File: src/rtl/cc_miss_req_unit_pkg.sv
// Shared constants and types for the cache miss-request path: AXI burst shape,
// cache address-field positions and the miss-request FSM state encoding.
package cc_pkg;

    localparam logic [1:0]  AXI_BURST_WRAP = 2'b10;
    localparam logic [2:0]  AXI_SIZE_8B    = 3'd3;
    localparam int unsigned LINE_BEATS     = 8;
    localparam logic [3:0]  AXI_LEN_LINE   = 4'(LINE_BEATS - 1);

    // Fields the fill stage extracts from the full miss address.
    localparam int unsigned OFFSET_LSB = 3;
    localparam int unsigned OFFSET_MSB = 5;
    localparam int unsigned INDEX_LSB  = 6;
    localparam int unsigned INDEX_MSB  = 14;
    localparam int unsigned TAG_LSB    = 15;
    localparam int unsigned TAG_MSB    = 31;

    localparam int unsigned CNT_W = 3;

    typedef enum logic {
        S_IDLE,
        S_ISSUE
    } state_e;

endpackage

File: src/rtl/cc_miss_req_unit_if.sv
// Bundle of the miss-request, miss-address FIFO, AXI AR and AXI R monitor signals.
// master = the miss-request unit, slave = hit/miss logic, FIFO and memory side.
interface cc_miss_req_unit_if #(
    parameter int unsigned ADDR_W = 32
) ();

    logic              miss_req_valid_i;
    logic [ADDR_W-1:0] miss_req_addr_i;
    logic              miss_req_ready_o;

    logic              miss_addr_fifo_full_i;
    logic              miss_addr_fifo_wren_o;
    logic [ADDR_W-1:0] miss_addr_fifo_wdata_o;

    logic              mem_arvalid_o;
    logic              mem_arready_i;
    logic [ADDR_W-1:0] mem_araddr_o;
    logic [3:0]        mem_arlen_o;
    logic [2:0]        mem_arsize_o;
    logic [1:0]        mem_arburst_o;

    logic              mem_rvalid_i;
    logic              mem_rready_i;
    logic              mem_rlast_i;

    modport master (
        input  miss_req_valid_i, miss_req_addr_i,
        output miss_req_ready_o,
        input  miss_addr_fifo_full_i,
        output miss_addr_fifo_wren_o, miss_addr_fifo_wdata_o,
        output mem_arvalid_o, mem_araddr_o, mem_arlen_o, mem_arsize_o, mem_arburst_o,
        input  mem_arready_i,
        input  mem_rvalid_i, mem_rready_i, mem_rlast_i
    );

    modport slave (
        output miss_req_valid_i, miss_req_addr_i,
        input  miss_req_ready_o,
        output miss_addr_fifo_full_i,
        input  miss_addr_fifo_wren_o, miss_addr_fifo_wdata_o,
        input  mem_arvalid_o, mem_araddr_o, mem_arlen_o, mem_arsize_o, mem_arburst_o,
        output mem_arready_i,
        output mem_rvalid_i, mem_rready_i, mem_rlast_i
    );

endinterface

File: src/rtl/cc_miss_req_unit_outstanding_cnt.sv
// Up/down count of AR bursts whose R burst has not yet finished, with the
// limit compare that gates new miss acceptance.
module cc_outstanding_cnt
    import cc_pkg::*;
#(
    parameter int unsigned MAX_OUTSTANDING = 2
) (
    input  logic             clk,
    input  logic             rst_n,
    input  logic             inc_i,
    input  logic             dec_i,
    output logic [CNT_W-1:0] cnt_o,
    output logic             below_max_o,
    output logic             nonzero_o
);

    logic [CNT_W-1:0] cnt_q;
    logic [CNT_W-1:0] cnt_d;

    always_comb begin
        cnt_d = cnt_q;
        unique case ({inc_i, dec_i})
            2'b10:   cnt_d = cnt_q + 1'b1;
            2'b01:   cnt_d = cnt_q - 1'b1;
            default: cnt_d = cnt_q;
        endcase
    end

    always_ff @(posedge clk) begin
        if (!rst_n) cnt_q <= '0;
        else        cnt_q <= cnt_d;
    end

    assign cnt_o       = cnt_q;
    assign below_max_o = (cnt_q < CNT_W'(MAX_OUTSTANDING));
    assign nonzero_o   = (cnt_q != '0);

    // Increment past the limit or a burst end with nothing in flight is a protocol fault.
    a_no_overflow: assert property (@(posedge clk) disable iff (!rst_n)
        !(inc_i && !dec_i && cnt_q >= CNT_W'(MAX_OUTSTANDING)));
    a_no_underflow: assert property (@(posedge clk) disable iff (!rst_n)
        !(dec_i && !inc_i && cnt_q == '0));

endmodule

File: src/rtl/cc_miss_req_unit.sv
// Accepts one cache line miss at a time, pushes its address to the miss-address
// FIFO and issues the matching critical-word-first WRAP read burst.
module cc_miss_req_unit
    import cc_pkg::*;
#(
    parameter int unsigned MAX_OUTSTANDING = 2,
    parameter int unsigned ADDR_W          = 32
) (
    input  logic               clk,
    input  logic               rst_n,
    cc_miss_req_unit_if.master bus,
    output logic               busy_o
);

    state_e            state_q, state_d;
    logic [ADDR_W-1:0] addr_q,  addr_d;
    logic              wren_q,  wren_d;

    logic             accept;
    logic             burst_done;
    logic             below_max;
    logic             nonzero;
    logic [CNT_W-1:0] outstanding;

    always_comb begin
        bus.miss_req_ready_o = rst_n && (state_q == S_IDLE) && below_max
                               && !bus.miss_addr_fifo_full_i;
        accept     = bus.miss_req_valid_i && bus.miss_req_ready_o;
        burst_done = bus.mem_rvalid_i && bus.mem_rready_i && bus.mem_rlast_i;
    end

    always_comb begin
        state_d = state_q;
        addr_d  = addr_q;
        wren_d  = 1'b0;
        unique case (state_q)
            S_IDLE: begin
                if (accept) begin
                    state_d = S_ISSUE;
                    addr_d  = bus.miss_req_addr_i;
                    wren_d  = 1'b1;
                end
            end
            S_ISSUE: begin
                if (bus.mem_arready_i) state_d = S_IDLE;
            end
            default: state_d = S_IDLE;
        endcase
    end

    always_ff @(posedge clk) begin
        if (!rst_n) begin
            state_q <= S_IDLE;
            addr_q  <= '0;
            wren_q  <= 1'b0;
        end else begin
            state_q <= state_d;
            addr_q  <= addr_d;
            wren_q  <= wren_d;
        end
    end

    // Counting at accept time makes the new burst visible in the same cycle AR rises.
    cc_outstanding_cnt #(
        .MAX_OUTSTANDING (MAX_OUTSTANDING)
    ) u_cnt (
        .clk         (clk),
        .rst_n       (rst_n),
        .inc_i       (accept),
        .dec_i       (burst_done),
        .cnt_o       (outstanding),
        .below_max_o (below_max),
        .nonzero_o   (nonzero)
    );

    always_comb begin
        bus.miss_addr_fifo_wren_o  = wren_q;
        bus.miss_addr_fifo_wdata_o = addr_q;
        bus.mem_arvalid_o          = (state_q == S_ISSUE);
        bus.mem_araddr_o           = {addr_q[ADDR_W-1:OFFSET_LSB], {OFFSET_LSB{1'b0}}};
        bus.mem_arlen_o            = AXI_LEN_LINE;
        bus.mem_arsize_o           = AXI_SIZE_8B;
        bus.mem_arburst_o          = AXI_BURST_WRAP;
        busy_o                     = (state_q != S_IDLE) || nonzero;
    end

endmodule

File: src/flat_wrapper.sv
// flat-port wrapper written by rule: the top's interface ports become plain ports
module cc_miss_req_unit_flat import cc_pkg::*;
#(
    parameter int unsigned MAX_OUTSTANDING = 2,
    parameter int unsigned ADDR_W          = 32
)
  (clk, rst_n, busy_o, bus_miss_req_valid_i, bus_miss_req_addr_i, bus_miss_req_ready_o, bus_miss_addr_fifo_full_i, bus_miss_addr_fifo_wren_o, bus_miss_addr_fifo_wdata_o, bus_mem_arvalid_o, bus_mem_araddr_o, bus_mem_arlen_o, bus_mem_arsize_o, bus_mem_arburst_o, bus_mem_arready_i, bus_mem_rvalid_i, bus_mem_rready_i, bus_mem_rlast_i);
  cc_miss_req_unit_if #(.ADDR_W(ADDR_W)) bus_i ();
  input  logic clk;
  input  logic rst_n;
  output logic busy_o;
  input wire logic [$bits(bus_i.miss_req_valid_i)-1:0] bus_miss_req_valid_i;
  input wire logic [$bits(bus_i.miss_req_addr_i)-1:0] bus_miss_req_addr_i;
  output wire logic [$bits(bus_i.miss_req_ready_o)-1:0] bus_miss_req_ready_o;
  input wire logic [$bits(bus_i.miss_addr_fifo_full_i)-1:0] bus_miss_addr_fifo_full_i;
  output wire logic [$bits(bus_i.miss_addr_fifo_wren_o)-1:0] bus_miss_addr_fifo_wren_o;
  output wire logic [$bits(bus_i.miss_addr_fifo_wdata_o)-1:0] bus_miss_addr_fifo_wdata_o;
  output wire logic [$bits(bus_i.mem_arvalid_o)-1:0] bus_mem_arvalid_o;
  output wire logic [$bits(bus_i.mem_araddr_o)-1:0] bus_mem_araddr_o;
  output wire logic [$bits(bus_i.mem_arlen_o)-1:0] bus_mem_arlen_o;
  output wire logic [$bits(bus_i.mem_arsize_o)-1:0] bus_mem_arsize_o;
  output wire logic [$bits(bus_i.mem_arburst_o)-1:0] bus_mem_arburst_o;
  input wire logic [$bits(bus_i.mem_arready_i)-1:0] bus_mem_arready_i;
  input wire logic [$bits(bus_i.mem_rvalid_i)-1:0] bus_mem_rvalid_i;
  input wire logic [$bits(bus_i.mem_rready_i)-1:0] bus_mem_rready_i;
  input wire logic [$bits(bus_i.mem_rlast_i)-1:0] bus_mem_rlast_i;
  assign bus_i.miss_req_valid_i = bus_miss_req_valid_i;
  assign bus_i.miss_req_addr_i = bus_miss_req_addr_i;
  assign bus_miss_req_ready_o = bus_i.miss_req_ready_o;
  assign bus_i.miss_addr_fifo_full_i = bus_miss_addr_fifo_full_i;
  assign bus_miss_addr_fifo_wren_o = bus_i.miss_addr_fifo_wren_o;
  assign bus_miss_addr_fifo_wdata_o = bus_i.miss_addr_fifo_wdata_o;
  assign bus_mem_arvalid_o = bus_i.mem_arvalid_o;
  assign bus_mem_araddr_o = bus_i.mem_araddr_o;
  assign bus_mem_arlen_o = bus_i.mem_arlen_o;
  assign bus_mem_arsize_o = bus_i.mem_arsize_o;
  assign bus_mem_arburst_o = bus_i.mem_arburst_o;
  assign bus_i.mem_arready_i = bus_mem_arready_i;
  assign bus_i.mem_rvalid_i = bus_mem_rvalid_i;
  assign bus_i.mem_rready_i = bus_mem_rready_i;
  assign bus_i.mem_rlast_i = bus_mem_rlast_i;
  cc_miss_req_unit #(.MAX_OUTSTANDING(MAX_OUTSTANDING), .ADDR_W(ADDR_W)) u_core (.clk(clk), .rst_n(rst_n), .bus(bus_i), .busy_o(busy_o));
endmodule
File: config.mk
export PLATFORM = asap7
export DESIGN_NAME = cc_miss_req_unit_flat
export DESIGN_NICKNAME = d
export VERILOG_FILES = /design/src/rtl/cc_miss_req_unit_pkg.sv /design/src/rtl/cc_miss_req_unit_if.sv /design/src/rtl/cc_miss_req_unit_outstanding_cnt.sv /design/src/rtl/cc_miss_req_unit.sv /design/src/flat_wrapper.sv
export SDC_FILE = /design/constraint.sdc
export NUM_CORES = 1
export LEC_CHECK = 0
export BUFFER_PORTS_ARGS = -buffer_cell BUFx3_ASAP7_75t_R
export CAP_MARGIN = 20
export CORE_UTILIZATION = 50
export CORNER = WC
export DETAILED_ROUTE_END_ITERATION = 7
export PLACE_DENSITY = 0.84
export SKIP_CTS_REPAIR_TIMING = 1
export SLEW_MARGIN = 20
export SYNTH_ARGS = -nofsm -noshare
export SYNTH_HDL_FRONTEND = slang
export SYNTH_HIERARCHICAL = 1
export SYNTH_MINIMUM_KEEP_SIZE = 0
export SYNTH_SLANG_ARGS = --single-unit
File: constraint.sdc
# times in ps, capacitances in fF
create_clock -name clk -period 1155 [get_ports clk]
set_clock_uncertainty 20 [all_clocks]
set_input_delay 115.5 -clock clk [delete_from_list [all_inputs] [get_ports clk]]
set_output_delay 115.5 -clock clk [all_outputs]
set_load 2 [all_outputs]
== After elaboration in Yosys (flattened, before gate mapping) ==
Cells that the tools add are included.

* Reductions and logical operators: 12
* Bitwise logic cells: 2
* Add/subtract/negate cells: 2
* $lt $le $gt $ge: 1
* Eq/ne operators: 2
* Muxes and demuxes: 4

{| class="wikitable"
|+ Operators with widths
! operator !! count
|-
| $logic_and A1 B1 Y1 || 6
|-
| $pmux W3 S2 || 1
|-
| $add A3 B1 Y3 const B || 1
|-
| $lt A3 B2 Y1 const B || 1
|-
| $reduce_bool A3 Y1 || 1
|-
| $sub A3 B1 Y3 const B || 1
|-
| $eq A2 B1 Y1 const B || 1
|-
| $eq A2 B2 Y1 const B || 1
|-
| $mux W1 || 2
|-
| $not A1 Y1 || 2
|-
| $pmux W1 S2 || 1
|-
| $reduce_and A2 Y1 || 1
|-
| $reduce_bool A2 Y1 || 1
|-
| $reduce_or A2 Y1 || 1
|-
| $logic_not A1 Y1 || 1
|-
| $logic_or A1 B1 Y1 || 1
|}

* Logic and storage cells: 27
* Input port bits: 40
* Flip-flop bits (word level): 37
* Output and inout port bits: 77

== Depth between registers and ports, before layout ==
Gate-level depths: netlist of run 1.

* Depth after elaboration: 7
* Depth in mapped cells: 7
* Gate-level depth less buffers: 6

== Hierarchy ==
The synthesis of run 1 kept the hierarchy.

{| class="wikitable"
|+ By module, submodules not included
! module !! sequential area each (µm²) !! cells each !! area each (µm²) !! instances
|-
| cc_miss_req_unit || 9.914 || 238 || 29.291 || 1
|-
| cc_outstanding_cnt || 0.875 || 25 || 2.945 || 1
|}

== Least setup slack after synthesis of run 1 ==
Ideal clock, no wire load.

* Kind: flip-flop to flip-flop
* From: register u_core.u_cnt.cnt_q[1] (netlist: u_core/u_cnt/cnt_o[1])
* To: register u_core.u_cnt.cnt_q[0] (netlist: u_core/u_cnt/cnt_o[0])
* Setup time: 28.0 ps
* Required time: 1,107.0 ps
* Path buffers: 1
* Stages on the path, launching flop included: 7
* Period minus slack after synthesis: 453.0 ps
* Setup slack: 702.0 ps
* Arrival time: 405.0 ps
* Cell sequence: DFFHQNx1 AND2x2 AND5x2 BUFx3 XNOR2x2 XNOR2x2 AND2x2

* Longest elaborated chain between the ends: 6
* Elaborated cells between the ends (all ways): 8
* Those cells by class: order compare (1); eq/ne (2); mux (1); reduce/logical (4)

{| class="wikitable"
|+ Ends and longest elaborated chain
! what !! line !! RTL
|-
| from (decl) || cc_miss_req_unit_outstanding_cnt.sv:17 || <nowiki>logic [CNT_W-1:0] cnt_q;</nowiki>
|-
| from (signal assigned) || cc_miss_req_unit_outstanding_cnt.sv:31 || <nowiki>else cnt_q <= cnt_d;</nowiki>
|-
| $lt A3 B2 Y1 (*) || cc_miss_req_unit_outstanding_cnt.sv:35 || <nowiki>assign below_max_o = (cnt_q < CNT_W'(MAX_OUTSTANDING));</nowiki>
|-
| via u_core.below_max || cc_miss_req_unit.sv:21 || <nowiki>logic below_max;</nowiki>
|-
| $logic_and A1 B1 Y1 (*) || cc_miss_req_unit.sv:26 || <nowiki>bus.miss_req_ready_o = rst_n && (state_q == S_IDLE) && below_max</nowiki>
|-
| $logic_and A1 B1 Y1 (*) || cc_miss_req_unit.sv:27 || <nowiki>&& !bus.miss_addr_fifo_full_i;</nowiki>
|-
| $logic_and A1 B1 Y1 (*) || cc_miss_req_unit.sv:28 || <nowiki>accept = bus.miss_req_valid_i && bus.miss_req_ready_o;</nowiki>
|-
| via u_core.accept || cc_miss_req_unit.sv:19 || <nowiki>logic accept;</nowiki>
|-
| $eq A2 B1 Y1 / $eq A2 B2 Y1 (equally long branches) || cc_miss_req_unit_outstanding_cnt.sv:22 || <nowiki>unique case ({inc_i, dec_i})</nowiki>
|-
| $pmux W3 S2 / $reduce_bool A2 Y1 (equally long branches) || n/a ||
|}

The timed path passes the listed nets; every way through them passes the cells marked *.
A chain may end at the register's enable or synchronous reset.

== Worst setup path in the final report of run 1 ==
* From: register u_core.u_cnt.cnt_q[1] (netlist: u_core/u_cnt/cnt_o[1])
* To: register u_core.u_cnt.cnt_q[2] (netlist: u_core/u_cnt/cnt_o[2])

* Longest elaborated chain between the ends: 6
* Elaborated cells between the ends (all ways): 10
* Those cells by class: add/sub (2); order compare (1); eq/ne (2); mux (1); reduce/logical (4)

{| class="wikitable"
|+ Ends and longest elaborated chain
! what !! line
|-
| $lt A3 B2 Y1 (*) || cc_miss_req_unit_outstanding_cnt.sv:35
|-
| via u_core.below_max || cc_miss_req_unit.sv:21
|-
| $logic_and A1 B1 Y1 (*) || cc_miss_req_unit.sv:26
|-
| $logic_and A1 B1 Y1 (*) || cc_miss_req_unit.sv:27
|-
| $logic_and A1 B1 Y1 (*) || cc_miss_req_unit.sv:28
|-
| $eq A2 B1 Y1 / $eq A2 B2 Y1 (equally long branches) || cc_miss_req_unit_outstanding_cnt.sv:22
|-
| $pmux W3 S2 / $reduce_bool A2 Y1 (equally long branches) || n/a
|}

Marked as above.

==> impl_metrics.env, run 1 <==
export IMPL_syn_inst=262
export IMPL_clockRootBuffer="BUFx2"
export IMPL_relSlewSlack_pct=38.74
export IMPL_area_delta_synth_final_pct=10.96
export IMPL_io_pins=117
export IMPL_crit_arrival_ps=553
export IMPL_clock_latency_ps=76
export IMPL_end_kind="flip-flop"
export IMPL_finalSetupViolCount=0
export IMPL_pwr_share_seq_pct=47.2
export IMPL_grt_pass1_wl_um=913
export IMPL_first_iter_violations=67
export IMPL_place_hpwl_um=460.8
export IMPL_cts_htree_levels=2
export IMPL_status="finished, final reports clean"
export IMPL_synth_area_um2=32.19
export IMPL_max_stage_delay_ps=137
export IMPL_die_x_um=10.02
export IMPL_routabilityCongestion=0.5233
export IMPL_clkSinkCount=37
export IMPL_path_clk_slew_ps=49
export IMPL_startpoint_type="flip-flop"
export IMPL_die_h_um=10.02
export IMPL_dr_total_vias=2223
export IMPL_tightest_slew_ps=196.0
export IMPL_core_um2=62.58
export IMPL_ir_worst_vdd_v=0.0005144
export IMPL_switchingPower_uw=19.21
export IMPL_final_min_clock_period_ps=513.1
export IMPL_vias_per_cell=6.262
export IMPL_final_hold_violation_count=0
export IMPL_rsz0062_at_grt="no"
export IMPL_n_antenna_cell=0
export IMPL_setup_tns_ps=0
export IMPL_avgSynthCellArea_um2=0.1229
export IMPL_powerDensity_mw_per_mm2=1963
export IMPL_crit_fanout=37
export IMPL_dieArea_um2=100.5
export IMPL_grt_start_max_net_pins=41
export IMPL_wl_per_cell_um=1.707
export IMPL_yosysWarningCount=34
export IMPL_row_count=29
export IMPL_pwr_share_clk_pct=26.2
export IMPL_grt_pass1_vias=2146
export IMPL_critical_path_class="flip-flop to flip-flop"
export IMPL_grt_usage_pct=7.104
export IMPL_port_buffers=104
export IMPL_holdWs_ps=51.04
export IMPL_maxCapViolCount=0
export IMPL_path_delay_family="simple AND/OR/NAND/NOR gates"
export IMPL_grt_overflow=0
export IMPL_start_util_pct=51.45
export IMPL_final_core_util_pct=57.08
export IMPL_intPower_uw=50.40
export IMPL_drc=0
export IMPL_p_sw_share_pct=27.38
export IMPL_cp_num_buf_inv=1
export IMPL_slew_viol_final=0
export IMPL_worst_path_max_delay_cell="AND5x2"
export IMPL_cp_required_ps=1195
export IMPL_ant_nets=0
export IMPL_clock_path_buffers=2
export IMPL_nNetsFinal=336
export IMPL_hold_class="primary input to flip-flop"
export IMPL_dr_pass1_iters=3
export IMPL_cts_made_buffers=5
export IMPL_max_freq_mhz=1949
export IMPL_p_leak_nw=530.8
export IMPL_routed_wl_um=606
export IMPL_worstPathCellList="AND2x2, AND5x2, INVx1, AND4x2, OR3x1, AOI21x1"
export IMPL_period_share_pct=44.43
export IMPL_p_comb_share_pct=26.6
export IMPL_cts_tree="built"
export IMPL_drive_gt1_share_pct=54.21
stage by stage:
| step | area, um2 | instances | setup slack [ps] | power (mW) |
|---|---|---|---|---|
| final | 35.72 | 355 | 641.9 | 0.07014 |
| after global routing | 35.72 | 355 | 627.4 | 0.07194 |
| after CTS | 35.72 | 355 | 642.7 | 0.07034 |
| after detailed placement | 34.92 | 347 | 597.7 | 0.05305 |
| after global placement | 34.37 | 343 | 601.6 | 0.05223 |
| after floorplan | 32.63 | 272 | 702.0 | 0.05082 |
cell usage in the layout, fill, tap and decap left out, types with 3 or more instances in the layout:
cell	n
TIELOx1	6
OR5x1	32
BUFx6f	3
AND3x1	4
BUFx4f	3
BUFx2	5
OA21x2	3
DFFHQNx1	37
OA211x2	31
BUFx3	104
INVx1	42
TIEHIx1	6
layer usage:
metal / routed length (um) / global-route usage (%) / part of all wire (%) / vias to the layer above
M4: 89 / 4.898 / 15 / 66
M2: 198 / 13.14 / 33 / 1079
M6: 0 / 0 / 0 / 0
M7: 0 / 0 / 0 / -
M3: 265 / 13.04 / 44 / 192
M1: - / - / - / 886
M5: 53 / 4.170 / 8.7 / 0
sequential cells by signal, indices dropped and copies added (netlist names):
name / flops
u_core/u_cnt/cnt_o: 3
u_core/bus.mem_arvalid_o: 1
u_core/bus.miss_addr_fifo_wren_o: 1
u_core/bus.miss_addr_fifo_wdata_o: 32
final timing paths:
check / start / to / slack (ps) / cells past startpoint
max: u_core/u_cnt/cnt_o[1] / u_core/u_cnt/cnt_o[2] / 642 / 6
min: bus_miss_req_valid_i / u_core/bus.miss_addr_fifo_wren_o / 51 / 2
max reg2reg: u_core/u_cnt/cnt_o[1] / u_core/u_cnt/cnt_o[2] / 642 / 6
min reg2reg: u_core/u_cnt/cnt_o[2] / u_core/u_cnt/cnt_o[2] / 82 / 2
area by class of cell:
type | instances | area (um2)
clock buffer | 8 | 0.8019
sequential | 37 | 10.79
tie | 12 | 0.5249
inverter | 44 | 2.012
timing repair buffer | 108 | 9.652
multi-input combinational | 88 | 10.25
fill | 352 | 26.86
tap | 58 | 1.691
worst reg2reg max path, delay by kind of cell, from the launching register on:
| kind | cells | stage delay, ps |
|---|---|---|
| compound gates | 1 | 19 |
| buf+inv | 1 | 48 |
| simple gates | 4 | 284 |
| flops | 1 | 127 |
power groups by stage:
| stage | sequential [mW] | combinational [mW] | clock [mW] |
|---|---|---|---|
| final | 0.0331 | 0.0186 | 0.0184 |
| after global routing | 0.0332 | 0.0194 | 0.0193 |
| after CTS | 0.0331 | 0.0187 | 0.0185 |
| after detailed placement | 0.0344 | 0.0186 | 0 |
| after global placement | 0.0344 | 0.0178 | 0 |
| after floorplan | 0.0343 | 0.0165 | 0 |
Power figures use the tool's default switching activity.
==> run 2: changes to the inputs <==
Settings changed: CORE_UTILIZATION 50 to 44, PLACE_DENSITY 0.84 to 0.78.
Clock period 1155 ps to 440 ps, I/O delays scaled along.
==> run 2 against run 1 <==
Sequential power rose to 2.6 times the previous value; non-clock buffer count rose by 11; largest cell class unchanged; sequential share of layout area fell by 0.60 points; wire length rose by 7.9%; clock-buffer cell count did not move; first-iteration DRC count fell by 13%.
==> impl_metrics.env, run 2 (synthesized netlist as in run 1, its figures left out) <==
export IMPL_period_share_pct=92.54
export IMPL_grt_start_max_net_pins=33
export IMPL_die_x_um=10.55
export IMPL_p_leak_nw=537.5
export IMPL_slew_viol_final=0
export IMPL_cts_made_buffers=5
export IMPL_dp_slack_ps=54.95
export IMPL_tightest_slew_ps=168.6
export IMPL_crit_fanout=5
export IMPL_first_iter_violations=58
export IMPL_io_pins=117
export IMPL_crit_arrival_ps=343
export IMPL_largest_reg_flops=32
export IMPL_area_delta_synth_final_pct=13.22
export IMPL_dieArea_um2=111.4
export IMPL_maxCapViolCount=0
export IMPL_final_core_util_pct=51.37
export IMPL_grt_usage_pct=7.004
export IMPL_drive_gt1_share_pct=55.84
export IMPL_relSlewSlack_pct=47.30
export IMPL_die_h_um=10.55
export IMPL_wl_per_cell_um=1.768
export IMPL_placed_area_um2=35.14
export IMPL_cp_required_ps=376
export IMPL_ant_nets=0
export IMPL_rrSetupSlack_ps=41
export IMPL_rr_worst_depth=4
export IMPL_final_common_cell="BUFx3"
export IMPL_clock_path_buffers=2
export IMPL_ir_worst_vdd_v=0.001285
export IMPL_clock_latency_ps=77
export IMPL_stdcell_area_um2=36.45
export IMPL_place_hpwl_um=484.5
export IMPL_clockRootBuffer="BUFx2"
export IMPL_final_hold_violation_count=0
export IMPL_cts_htree_levels=2
export IMPL_min_path_cells=5
export IMPL_finalSetupViolCount=0
export IMPL_r2r_start="u_core/u_cnt/cnt_o[2]"
export IMPL_clkSinkCount=37
export IMPL_routed_wl_um=654
export IMPL_vias_per_cell=6.186
export IMPL_hold_class="primary input to flip-flop"
export IMPL_grt_overflow=0
export IMPL_path_clk_slew_ps=54
export IMPL_layout_common_cells="104 x BUFx3, 42 x INVx1, 37 x DFFHQNx1"
export IMPL_status="finished, final reports clean"
export IMPL_row_count=31
export IMPL_dr_total_vias=2289
export IMPL_n_antenna_cell=0
export IMPL_port_buffers=104
export IMPL_nNetsFinal=347
export IMPL_min_from="bus_miss_req_addr_i[16]"
export IMPL_critical_path_class="flip-flop to output port"
export IMPL_grt_pass1_vias=2187
export IMPL_hold_end="u_core/bus.miss_addr_fifo_wdata_o[16]"
export IMPL_dp_cells=355
export IMPL_drc=0
export IMPL_rsz0062_at_grt="no"
export IMPL_final_min_clock_period_ps=407.2
export IMPL_startpoint_type="flip-flop"
export IMPL_start_util_pct=45.37
export IMPL_powerDensity_mw_per_mm2=5039
export IMPL_cts_tree="built"
export IMPL_end_kind="output port"
export IMPL_dr_pass1_iters=4
export IMPL_reg2reg_to="u_core/bus.miss_addr_fifo_wdata_o[3]"
export IMPL_final_cells=370
export IMPL_core_um2=70.96
export IMPL_routabilityCongestion=0.5286
export IMPL_grt_pass1_wl_um=998
export IMPL_max_freq_mhz=2456
export IMPL_fin_ws_ps=32.81
-- run 2: routing by layer --
| layer | track usage (%) | wire length, um | vias to the layer above |
|---|---|---|---|
| M1 | - | - | 908 |
| M2 | 14.32 | 227 | 1124 |
| M3 | 12.87 | 294 | 192 |
| M4 | 4.053 | 85 | 65 |
| M5 | 3.267 | 46 | 0 |
| M6 | 0 | 0 | 0 |
| M7 | 0 | 0 | - |
-- run 2: cell type report --
cell class	instances	area [um2]
Fill cell	364	34.51
Sequential cell	37	10.79
Timing Repair Buffer	119	10.26
Multi-Input combinational cell	88	10.25
Inverter	44	2.012
Tap cell	62	1.808
Clock buffer	8	0.8019
Tie cell	12	0.5249
-- run 2: how the worst max path moves through the flow --
stage                     cells after the start                   from                              endpoint  slack [ps]
after global placement                        4  u_core/u_cnt/cnt_o[2]  u_core/bus.miss_addr_fifo_wdata_o[4]          59
after global routing                          5  u_core/u_cnt/cnt_o[1]                                busy_o          10
after CTS                                     5  u_core/u_cnt/cnt_o[1]                                busy_o          30
final                                         5  u_core/u_cnt/cnt_o[1]                                busy_o          33
after detailed placement                      4  u_core/u_cnt/cnt_o[2]  u_core/bus.miss_addr_fifo_wdata_o[9]          55
after floorplan                               6  u_core/u_cnt/cnt_o[1]                 u_core/u_cnt/cnt_o[0]          -3
-- run 2: worst max-delay path: stages (launching register included) --
cell and delay, ps:
DFFHQNx1 93, BUFx2 51, AND3x1 45, INVx1 13, OR2x2 34, BUFx3 29
-- run 2: power breakdown --
group	internal (mW)	switching, mW
Combinational	0.0250	0.0237
Sequential	0.0845	0.00187
Clock	0.0229	0.0251
-- run 2: stage by stage --
stage / power, mW / TNS (ps) / hold WS, ps
6_report: 0.1837 / 0 / 11.55
5_1_grt: 0.1894 / 0 / 8.224
4_1_cts: 0.1840 / 0 / -26.85
3_5_place_dp: 0.1385 / 0 / 70.26
3_3_place_gp: 0.1379 / 0 / 69.88
2_1_floorplan: 0.1327 / -2.782 / 27.68
==> run 3: changes to the inputs <==
Settings changed: CORE_UTILIZATION 44 to 50, PLACE_DENSITY 0.78 to 0.84.
Clock period 440 ps to 486 ps, I/O delays scaled along.
==> run 3 against run 2 <==
Utilization increased by 6.1 points; largest cell class unchanged; sequential power decreased by 9.4%; sequential cell count unchanged; global-route usage increased by 0.44 points; via count increased by 1.9%; critical path type is now flip-flop to flip-flop.
==> impl_metrics.env, run 3 (synthesized netlist as in run 1, its figures left out) <==
export IMPL_clkSinkCount=37
export IMPL_die_x_um=10.02
export IMPL_die_h_um=10.02
export IMPL_final_cells=362
export IMPL_cts_htree_levels=2
export IMPL_fillerInstances=338
export IMPL_p_comb_share_pct=26.4
export IMPL_clock_latency_ps=78
export IMPL_drc=0
export IMPL_p_leak_nw=532.2
export IMPL_max_freq_mhz=2361
export IMPL_finalSetupViolCount=0
export IMPL_wl_m3_um=276
export IMPL_startpoint_type="flip-flop"
export IMPL_dp_slack_ps=65.26
export IMPL_setup_tns_ps=0
export IMPL_cp_num_buf_inv=0
export IMPL_reg2reg_to="u_core/u_cnt/cnt_o[0]"
export IMPL_crit_fanout=14
export IMPL_rsz0062_at_grt="no"
export IMPL_rr_worst_depth=5
export IMPL_powerDensity_mw_per_mm2=4602
export IMPL_multi_input_comb_area_um2=10.25
export IMPL_area_delta_synth_final_pct=11.77
export IMPL_largest_reg_flops=32
export IMPL_holdWs_ps=6.396
export IMPL_nNetsFinal=343
export IMPL_critical_path_class="flip-flop to flip-flop"
export IMPL_cp_required_ps=530
export IMPL_ir_worst_vdd_v=0.001059
export IMPL_fin_ws_ps=62.54
export IMPL_grt_pass1_wl_um=962
export IMPL_min_from="bus_mem_arready_i"
export IMPL_dr_total_vias=2332
export IMPL_hold_end="u_core/bus.mem_arvalid_o"
export IMPL_pwr_share_clk_pct=26.3
export IMPL_n_antenna_cell=0
export IMPL_cts_tree="built"
export IMPL_worst_path_max_delay_cell="DFFHQNx1"
export IMPL_dr_pass1_iters=4
export IMPL_row_count=29
export IMPL_cts_made_buffers=5
export IMPL_period_share_pct=87.13
export IMPL_vias_per_cell=6.442
export IMPL_hold_class="primary input to flip-flop"
export IMPL_layout_common_cells="104 x BUFx3, 41 x INVx1, 37 x DFFHQNx1"
export IMPL_port_buffers=104
export IMPL_maxCapViolCount=0
export IMPL_m2_usage_pct=14.71
export IMPL_dieArea_um2=100.5
export IMPL_tightest_slew_ps=167.7
export IMPL_dp_cells=350
export IMPL_max_stage_delay_ps=107
export IMPL_grt_overflow=0
export IMPL_path_clk_slew_ps=53
export IMPL_busiest_layer="M2"
export IMPL_io_pins=117
export IMPL_grt_start_max_net_pins=39
export IMPL_ant_nets=0
export IMPL_seqCellArea_um2=10.79
export IMPL_grt_usage_pct=7.440
export IMPL_path_delay_family="simple AND/OR/NAND/NOR gates"
export IMPL_drive_gt1_share_pct=55.59
export IMPL_place_hpwl_um=464.4
export IMPL_clockRootBuffer="BUFx2"
export IMPL_final_min_clock_period_ps=423.5
export IMPL_final_common_cell="BUFx3"
export IMPL_final_hold_violation_count=0
export IMPL_first_iter_violations=56
export IMPL_crit_arrival_ps=467
export IMPL_finalPower_uw=165.6
export IMPL_min_path_cells=4
export IMPL_clock_path_buffers=2
export IMPL_wl_per_cell_um=1.699
export IMPL_r2r_start="u_core/u_cnt/cnt_o[2]"
export IMPL_end_kind="flip-flop"
export IMPL_m4_usage_pct=4.857
export IMPL_m2_length_um=193
export IMPL_m4_length_um=94
export IMPL_switchingPower_uw=45.52
export IMPL_status="finished, final reports clean"
export IMPL_relSlewSlack_pct=47.59
export IMPL_worstPathCellList="AND2x2, AND5x2, XNOR2x2, XNOR2x2, AND2x2"
export IMPL_core_um2=62.58
export IMPL_slew_viol_final=0
export IMPL_routed_wl_um=615
export IMPL_p_sw_share_pct=27.49
export IMPL_pwr_share_seq_pct=47.3
export IMPL_grt_pass1_vias=2209
export IMPL_intPower_uw=119.5
export IMPL_use_m3_pct=13.48
export IMPL_start_util_pct=51.45
export IMPL_rrSetupSlack_ps=63
export IMPL_routabilityCongestion=0.5115
run 3: cell types whose count changed in the layout (fill, tap and decap cells not counted), sizes merged:
cell	change
BUF	-4
run 3: layer usage:
layer	vias to the layer above	part of all wire, %
M6	0	0
M5	0	8.3
M4	64	15
M3	229	45
M1	900	-
M2	1139	31
M7	-	0
run 3: worst max path at each step:
stage | start | to | slack, ps | cells after the start
6_report | u_core/u_cnt/cnt_o[2] | u_core/u_cnt/cnt_o[0] | 63 | 5
5_1_grt | u_core/u_cnt/cnt_o[2] | u_core/u_cnt/cnt_o[0] | 53 | 5
4_1_cts | u_core/u_cnt/cnt_o[2] | u_core/u_cnt/cnt_o[0] | 64 | 5
3_5_place_dp | u_core/u_cnt/cnt_o[2] | u_core/u_cnt/cnt_o[0] | 65 | 5
3_3_place_gp | u_core/u_cnt/cnt_o[2] | u_core/u_cnt/cnt_o[0] | 71 | 5
2_1_floorplan | u_core/u_cnt/cnt_o[1] | u_core/u_cnt/cnt_o[0] | 33 | 6
run 3: layout make-up:
| type | instances | share of cell area [%] |
|---|---|---|
| clock buffers | 8 | 2.229 |
| inverters | 44 | 5.632 |
| tie cells | 12 | 1.459 |
| multi-input cells | 88 | 28.48 |
| flip-flops and latches | 37 | 29.98 |
| repair buffers | 115 | 27.51 |
| well taps | 58 | 4.700 |
run 3: power groups by stage:
| stage | registers, mW | clock network, mW | logic, mW |
|---|---|---|---|
| 2_1_floorplan | 0.0815 | 0 | 0.0386 |
| 3_3_place_gp | 0.0814 | 0 | 0.0431 |
| 3_5_place_dp | 0.0814 | 0 | 0.0434 |
| 4_1_cts | 0.0784 | 0.0438 | 0.0435 |
| 5_1_grt | 0.0786 | 0.0463 | 0.0459 |
| 6_report | 0.0784 | 0.0435 | 0.0438 |
run 3: worst register-to-register path: stages, from the launching register on:
cell	delay (ps)
DFFHQNx1	107
AND2x2	50
AND5x2	93
XNOR2x2	71
XNOR2x2	43
AND2x2	27
run 3: through the flow:
| stage | instance area, um2 | util (%) |
|---|---|---|
| finish | 35.98 | 57.50 |
| global route | 35.98 | 57.50 |
| CTS | 35.69 | 57.04 |
| detailed placement | 34.89 | 55.75 |
| global placement | 34.88 | 55.73 |
| floorplan | 32.63 | - |
